$ cat config.mk
export PLATFORM = asap7
export DESIGN_NAME = rsp_buf_flat
export DESIGN_NICKNAME = d
export VERILOG_FILES = /design/src/rtl/rsp_buf_if.sv /design/src/rtl/rsp_buf.sv /design/src/flat_wrapper.sv
export SDC_FILE = /design/constraint.sdc
export NUM_CORES = 2
export LEC_CHECK = 0
export BUFFER_PORTS_ARGS = -buffer_cell BUFx4_ASAP7_75t_R
export CAP_MARGIN = 20
export CELL_PAD_IN_SITES_DETAIL_PLACEMENT = 0
export CELL_PAD_IN_SITES_GLOBAL_PLACEMENT = 1
export CORE_MARGIN = 1.5
export CORE_UTILIZATION = 40
export CORNER = TC
export DETAILED_ROUTE_END_ITERATION = 6
export GPL_TIMING_DRIVEN = 0
export PLACE_DENSITY = 0.67
export SLEW_MARGIN = 20
export SYNTH_ARGS = -nofsm -noshare
export SYNTH_HDL_FRONTEND = slang
export SYNTH_SLANG_ARGS = --single-unit
$ cat constraint.sdc
# times in ps, capacitances in fF
create_clock -name clk -period 415 [get_ports clk]
set_clock_uncertainty 5 [all_clocks]
set_input_delay 124.5 -clock clk [delete_from_list [all_inputs] [get_ports clk]]
set_output_delay 124.5 -clock clk [all_outputs]
set_load 2 [all_outputs]
$ cat src/rtl/rsp_buf_if.sv
// Response handshake bundle: valid/tag/data forward, stall backward.
// The master drives push/rdctl/data; the slave drives stall.
interface rsp_buf_if;
  logic        push;
  logic [31:0] rdctl;
  logic [63:0] data;
  logic        stall;

  modport master (output push, output rdctl, output data, input stall);
  modport slave  (input push, input rdctl, input data, output stall);
endinterface

$ cat src/rtl/rsp_buf.sv
// rsp_buf: registered MC response intake, FIFO buffer, registered forward stage and run-control FSM.
// Optional statistics (max_occ, stall_cyc) are built only when RSP_BUF_STATS_EN is defined.
module rsp_buf #(
  parameter int DEPTH     = 16,
  parameter int AFULL_LVL = 10
) (
  input  logic              clk,
  input  logic              reset_n,
  input  logic              start,
  input  logic [31:0]       edge_count,
  output logic              idle,
  output logic              done,
  rsp_buf_if.slave          mc,
  rsp_buf_if.master         ds,
  output logic              err_overflow,
  output logic              err_unexp,
  output logic [6:0]        max_occ,
  output logic [31:0]       stall_cyc
);

  localparam int AW = $clog2(DEPTH);
  localparam int CW = AW + 1;
  localparam logic [CW-1:0] FULL_C  = CW'(DEPTH);
  localparam logic [CW-1:0] AFULL_C = CW'(AFULL_LVL);

  typedef enum logic [1:0] {IDLE = 2'd0, RUN = 2'd1, DONE = 2'd2} state_t;

  state_t        state_r, state_nxt_s;
  logic          in_push_r;
  logic [31:0]   in_rdctl_r;
  logic [63:0]   in_data_r;
  logic [95:0]   mem_r [DEPTH];
  logic [AW-1:0] wr_ptr_r, rd_ptr_r;
  logic [CW-1:0] occ_r;
  logic [31:0]   remain_r;
  logic          out_push_r;
  logic [31:0]   out_rdctl_r;
  logic [63:0]   out_data_r;
  logic          err_overflow_r, err_unexp_r;
  logic          pop_s, wr_s, drop_s, start_acc_s, unexp_s, idle_s, done_s;

  // Per-cycle FIFO and control qualifiers.
  always_comb begin
    pop_s       = (occ_r != {CW{1'b0}}) && !ds.stall;
    wr_s        = in_push_r && ((occ_r != FULL_C) || pop_s);
    drop_s      = in_push_r && !wr_s;
    start_acc_s = (state_r == IDLE) && start;
    unexp_s     = in_push_r && (state_r != RUN);
  end

  // Stall is forced high during reset so the MC never pushes into a clearing buffer.
  assign mc.stall = !reset_n || (occ_r >= AFULL_C);

  // Input stage: one register level between MC and the FIFO write port.
  always_ff @(posedge clk) begin
    if (!reset_n) begin
      in_push_r  <= 1'b0;
      in_rdctl_r <= 32'd0;
      in_data_r  <= 64'd0;
    end else begin
      in_push_r  <= mc.push;
      in_rdctl_r <= mc.rdctl;
      in_data_r  <= mc.data;
    end
  end

  // Storage array; a write into the slot being read on a full FIFO is safe (old value read).
  always_ff @(posedge clk) begin
    if (wr_s) begin
      mem_r[wr_ptr_r] <= {in_rdctl_r, in_data_r};
    end else begin
      mem_r[wr_ptr_r] <= mem_r[wr_ptr_r];
    end
  end

  // FIFO pointers and occupancy.
  always_ff @(posedge clk) begin
    if (!reset_n) begin
      wr_ptr_r <= {AW{1'b0}};
      rd_ptr_r <= {AW{1'b0}};
      occ_r    <= {CW{1'b0}};
    end else begin
      if (wr_s) wr_ptr_r <= wr_ptr_r + {{(AW-1){1'b0}}, 1'b1};
      if (pop_s) rd_ptr_r <= rd_ptr_r + {{(AW-1){1'b0}}, 1'b1};
      case ({wr_s, pop_s})
        2'b10:   occ_r <= occ_r + {{(CW-1){1'b0}}, 1'b1};
        2'b01:   occ_r <= occ_r - {{(CW-1){1'b0}}, 1'b1};
        default: occ_r <= occ_r;
      endcase
    end
  end

  // Output stage: popped entry appears next cycle, tag/data hold otherwise.
  always_ff @(posedge clk) begin
    if (!reset_n) begin
      out_push_r  <= 1'b0;
      out_rdctl_r <= 32'd0;
      out_data_r  <= 64'd0;
    end else begin
      out_push_r <= pop_s;
      if (pop_s) begin
        {out_rdctl_r, out_data_r} <= mem_r[rd_ptr_r];
      end
    end
  end

  assign ds.push  = out_push_r;
  assign ds.rdctl = out_rdctl_r;
  assign ds.data  = out_data_r;

  // FSM state register.
  always_ff @(posedge clk) begin
    if (!reset_n) state_r <= IDLE;
    else          state_r <= state_nxt_s;
  end

  // FSM next state: a run ends once all expected pops happened and nothing is buffered or in flight.
  always_comb begin
    state_nxt_s = state_r;
    case (state_r)
      IDLE: begin
        if (start) state_nxt_s = RUN;
        else       state_nxt_s = IDLE;
      end
      RUN: begin
        if ((remain_r == 32'd0) && (occ_r == {CW{1'b0}}) && !in_push_r) state_nxt_s = DONE;
        else                                                            state_nxt_s = RUN;
      end
      DONE:    state_nxt_s = IDLE;
      default: state_nxt_s = IDLE;
    endcase
  end

  // FSM outputs.
  always_comb begin
    idle_s = 1'b0;
    done_s = 1'b0;
    case (state_r)
      IDLE:    idle_s = !start;
      DONE:    done_s = 1'b1;
      default: idle_s = 1'b0;
    endcase
  end

  assign idle = idle_s;
  assign done = done_s;

  // Remaining-response counter, saturating at zero.
  always_ff @(posedge clk) begin
    if (!reset_n) begin
      remain_r <= 32'd0;
    end else if (start_acc_s) begin
      remain_r <= edge_count;
    end else if ((state_r == RUN) && pop_s && (remain_r != 32'd0)) begin
      remain_r <= remain_r - 32'd1;
    end
  end

  // Sticky error flags; an event in the same cycle as the clearing start still records.
  always_ff @(posedge clk) begin
    if (!reset_n) begin
      err_overflow_r <= 1'b0;
      err_unexp_r    <= 1'b0;
    end else begin
      err_overflow_r <= (err_overflow_r & !start_acc_s) | drop_s;
      err_unexp_r    <= (err_unexp_r & !start_acc_s) | unexp_s;
    end
  end

  assign err_overflow = err_overflow_r;
  assign err_unexp    = err_unexp_r;

`ifdef RSP_BUF_STATS_EN
  logic [6:0]  max_occ_r;
  logic [31:0] stall_cyc_r;

  // Peak occupancy and stall-cycle statistics, restarted by each accepted start.
  always_ff @(posedge clk) begin
    if (!reset_n || start_acc_s) begin
      max_occ_r   <= 7'd0;
      stall_cyc_r <= 32'd0;
    end else begin
      if (7'(occ_r) > max_occ_r) max_occ_r <= 7'(occ_r);
      if (mc.stall) stall_cyc_r <= stall_cyc_r + 32'd1;
    end
  end

  assign max_occ   = max_occ_r;
  assign stall_cyc = stall_cyc_r;
`else
  assign max_occ   = 7'd0;
  assign stall_cyc = 32'd0;
`endif

endmodule

$ cat src/flat_wrapper.sv
// flat-port wrapper written by rule: the top's interface ports become plain ports
module rsp_buf_flat 
#(
  parameter int DEPTH     = 16,
  parameter int AFULL_LVL = 10
)
  (clk, reset_n, start, edge_count, idle, done, err_overflow, err_unexp, max_occ, stall_cyc, mc_push, mc_rdctl, mc_data, mc_stall, ds_push, ds_rdctl, ds_data, ds_stall);
  rsp_buf_if mc_i ();
  rsp_buf_if ds_i ();
  input  logic clk;
  input  logic reset_n;
  input  logic start;
  input  logic [31:0] edge_count;
  output logic idle;
  output logic done;
  output logic err_overflow;
  output logic err_unexp;
  output logic [6:0] max_occ;
  output logic [31:0] stall_cyc;
  input wire logic [$bits(mc_i.push)-1:0] mc_push;
  input wire logic [$bits(mc_i.rdctl)-1:0] mc_rdctl;
  input wire logic [$bits(mc_i.data)-1:0] mc_data;
  output wire logic [$bits(mc_i.stall)-1:0] mc_stall;
  output wire logic [$bits(ds_i.push)-1:0] ds_push;
  output wire logic [$bits(ds_i.rdctl)-1:0] ds_rdctl;
  output wire logic [$bits(ds_i.data)-1:0] ds_data;
  input wire logic [$bits(ds_i.stall)-1:0] ds_stall;
  assign mc_i.push = mc_push;
  assign mc_i.rdctl = mc_rdctl;
  assign mc_i.data = mc_data;
  assign mc_stall = mc_i.stall;
  assign ds_push = ds_i.push;
  assign ds_rdctl = ds_i.rdctl;
  assign ds_data = ds_i.data;
  assign ds_i.stall = ds_stall;
  rsp_buf #(.DEPTH(DEPTH), .AFULL_LVL(AFULL_LVL)) u_core (.clk(clk), .reset_n(reset_n), .start(start), .edge_count(edge_count), .idle(idle), .done(done), .mc(mc_i), .ds(ds_i), .err_overflow(err_overflow), .err_unexp(err_unexp), .max_occ(max_occ), .stall_cyc(stall_cyc));
endmodule
==> impl_metrics.ini <==
[outcome]
status = finished, violations left
violations = negative setup slack

[floorplan]
io_pins = 274
die_w_um = 57.6
rows = 201
dieArea_um2 = 3320
dieHeight_um = 57.6
initial_core_util_pct = 40.3
core_area_um2 = 2960

[place]
port-buffer-count = 233
place.gp.congestion = 0.613
post-dp-hpwl_um = 29300

[synthesis]
synth_common_cells = DFFHQNx1 (1,779), NAND2x1 (1,560), INVx1 (901), AND2x2 (888), OA211x2 (876)
synth_cell_types = 38
yosysMostFrequentCell = DFFHQNx1
synthCells = 9313
synth_area_um2 = 1190
yosys.area.top_type = DFFHQNx1
ys_ff_latch = 1779
synth_area_leaders = DFFHQNx1 (44%), NAND2x1 (11%), OA211x2 (8.6%)
ys.flop_type = DFFHQNx1
yosysWarnings = 1
async_reset_ff_share_pct = 0
seq_area_frac_synth_pct = 43.5
synth_top_area_share_pct = 43.5
synth.avg_cell_area_um2 = 0.128

[pwr]
netSwitchingPower_mw = 5.07
seqPwrFrac_pct = 39.1
p_int_mw = 11.3
p_comb_share_pct = 30.0
total_power_mw = 16.3
p_leak_nw = 1400
ir_worst_vdd_mv = 5.22
netSwitchingFraction_pct = 31.0
clkPwrFrac_pct = 30.9
powerDensity_nw_per_um2 = 12600

[setup_path]
criticalPathCategory = flop to flop
crit_slowest_cell = OA211x2
cp_max_fo = 10
worstPathRequired_ps = 526
critPathBufInv = 4
worstPathArrival_ps = 536
path_delay_family = buffers and inverters
max_stage_delay_ps = 51
crit_path_cell_trace = BUFx3 -> INVx2 -> BUFx4f -> BUFx6f -> OA211x2 -> OR3x1 -> AND3x1 -> OR3x1 -> OA211x2
cp-start-kind = flop
worstSetupEndpointType = flop

[timing]
worstMarginPinSlew_ps = 185
rsz0062_at_grt = true
slew_headroom_pct = 42.1
period_needed_ps = 425
finalHoldViolations = 0
maxSlewViolCount = 0
period_share_pct = 102
max_freq_mhz = 2350
finalWorstSetupSlack_ps = -10.0
finalSetupViolations = 2

[finish]
fin_nets = 9874
n_antenna_cell = 0
postLayoutCoreUtil_pct = 44.0
drive_gt1_share_pct = 40.1
fillers = 14739
area.growth.synth_to_final_pct = 9.18

[flow_run]
cap_violations = 0

[detailed_routing]
dr_wl_m4_um = 4500
wl_per_cell_um = 4.01
m2_length_um = 16100
drc = 0
drt_iter0_markers = 1902
via_per_inst = 8.64
antenna_left = 0
firstDrtPassIters = 6
dr_wl_m3_um = 20000
wirelength_um = 41900
route.vias.total = 90061

[clock_tree]
cts_tree = done
cts_sinks = 1779
path_clk_slew_ps = 18
clockBufferDepth = 4
ctsHtreeMaxLevel = 3
clkLatencyLatePin_ps = 132
cts-buffers-inserted = 105
root_buffer = BUFx16f

[global_routing]
grt_pass1_vias = 75047
grt-ovfl-total = 0
grtUsageTotal_pct = 14.4
grt_pass1_wl_um = 55700
grt_max_degree = 24

[hold_path]
min_path_type = input pin to flop
[path summary, 6_finish.rpt]
kind                                to                  from  cells past startpoint  slack (ps)
setup / recovery    u_core.ds.data[13]    u_core.rd_ptr_r[1]                      9         -10
hold / removal    u_core.in_data_r[21]           mc_data[21]                      2          17
setup reg to reg    u_core.ds.data[13]    u_core.rd_ptr_r[1]                      9         -10
hold reg to reg   u_core.mem_r[14][31]  u_core.mem_r[14][31]                      1          48
[worst reg2reg max path, stage delays in order, from the launching register on]
cell and delay, ps:
DFFHQNx1 51, BUFx3 32, INVx2 31, BUFx4f 37, BUFx6f 56, OA211x2 65, OR3x1 29, AND3x1 22
OR3x1 40, OA211x2 43
[per-stage QoR]
| stage | instances | hold WS [ps] | area, um2 | TNS [ps] | setup WS [ps] |
|---|---|---|---|---|---|
| global route | 10428 | 9.97 | 1300 | -9.04 | -9.04 |
| CTS | 10428 | 0.0539 | 1300 | -9.39 | -9.39 |
| finish | 10428 | 16.8 | 1300 | -11.2 | -10.0 |
| detailed placement | 10189 | 48.6 | 1240 | -56779 | -79.6 |
| floorplan | 9351 | 47.1 | 1190 | 0 | 67.6 |
| global placement | 10189 | 48.1 | 1240 | -54985 | -77.6 |
[logic make-up after synthesis]
logic type                 count (synthesis)  share of synthesized area (%)
and+or+nand+nor                         3274                           24.2
AOI/OAI and AO/OA                       2484                           23.3
DFF                                     1779                           43.5
buffers and inverters                   1763                           8.79
xor gates and xnor gates                  11                          0.148
adders and majority gates                  1                         0.0171
other                                      1                        0.00367
[layout by cell type (no fill, tap or decap), types with 2 or more instances in the layout]
| master | n |
|---|---|
| AND2x2 | 888 |
| AND3x1 | 223 |
| AND4x1 | 22 |
| AND4x2 | 2 |
| AND5x1 | 11 |
| AND5x2 | 3 |
| AO21x1 | 17 |
| AO32x1 | 4 |
| AOI21x1 | 780 |
| BUFx10 | 17 |
| BUFx12f | 3 |
| BUFx16f | 9 |
| BUFx2 | 738 |
| BUFx24 | 109 |
| BUFx3 | 136 |
| BUFx4 | 235 |
| BUFx4f | 45 |
| BUFx6f | 17 |
| DFFHQNx1 | 1779 |
| INVx1 | 900 |
| INVx2 | 2 |
| INVx3 | 12 |
| INVx5 | 6 |
| INVx6 | 3 |
| NAND2x1 | 1560 |
| NAND3x1 | 6 |
| NOR2x1 | 17 |
| NOR2x2 | 6 |
| OA211x2 | 876 |
| OA21x2 | 795 |
| OAI21x1 | 8 |
| OR2x2 | 13 |
| OR3x1 | 505 |
| OR3x2 | 6 |
| OR4x1 | 4 |
| OR4x2 | 2 |
| OR5x1 | 3 |
| TIELOx1 | 39 |
| XNOR2x2 | 10 |
[metal layers]
layer	track usage [%]	part of all wire (%)	vias up
M7	0.0182	0.014	-
M6	0	0.014	2
M5	2.80	3.0	10
M4	4.43	11	711
M3	29.5	48	6354
M2	33.4	38	51693
M1	-	-	31291
[state kept, by name, indices dropped and copies added (netlist names)]
register             flops
u_core.ds.data          64
u_core.err_overflow      1
u_core.state_r           2
u_core.remain_r         32
u_core.rd_ptr_r          4
u_core.ds.push           1
u_core.occ_r             5
u_core.wr_ptr_r          4
u_core.ds.rdctl         32
u_core.in_push_r         1
u_core.in_rdctl_r       32
u_core.mem_r          1536
u_core.err_unexp         1
u_core.in_data_r        64
[power by group through the flow]
| stage | combinational [mW] | sequential [mW] | clock (mW) |
|---|---|---|---|
| after floorplan | 3.50 | 6.52 | 0 |
| after global placement | 4.80 | 6.57 | 0 |
| after detailed placement | 4.81 | 6.57 | 0 |
| after CTS | 4.84 | 6.40 | 5.05 |
| after global routing | 5.02 | 6.41 | 5.19 |
| final | 4.91 | 6.39 | 5.04 |
[final cells by class]
| class | count | area [um2] | area share (%) |
|---|---|---|---|
| buffer | 854 | 67.1 | 5.15 |
| clock buffer | 166 | 57.2 | 4.40 |
| clock inverter | 24 | 2.74 | 0.211 |
| inverter | 902 | 39.5 | 3.03 |
| multi-input combinational | 5770 | 569 | 43.7 |
| sequential | 1779 | 519 | 39.9 |
| tap | 605 | 17.6 | 1.36 |
| tie | 39 | 1.71 | 0.131 |
| timing repair buffer | 289 | 28.0 | 2.15 |
[what timing repair did]
| action | CTS | global route |
|---|---|---|
| setup endpoints to repair | 614 | 671 |
| hold endpoints to repair | 50 | 0 |
| resized for setup | 45 | 85 |
| setup buffers | 5 | 1 |
| hold buffers | 50 | 0 |
| pin swaps | 1 | 0 |
Power figures use the tool's default switching activity.
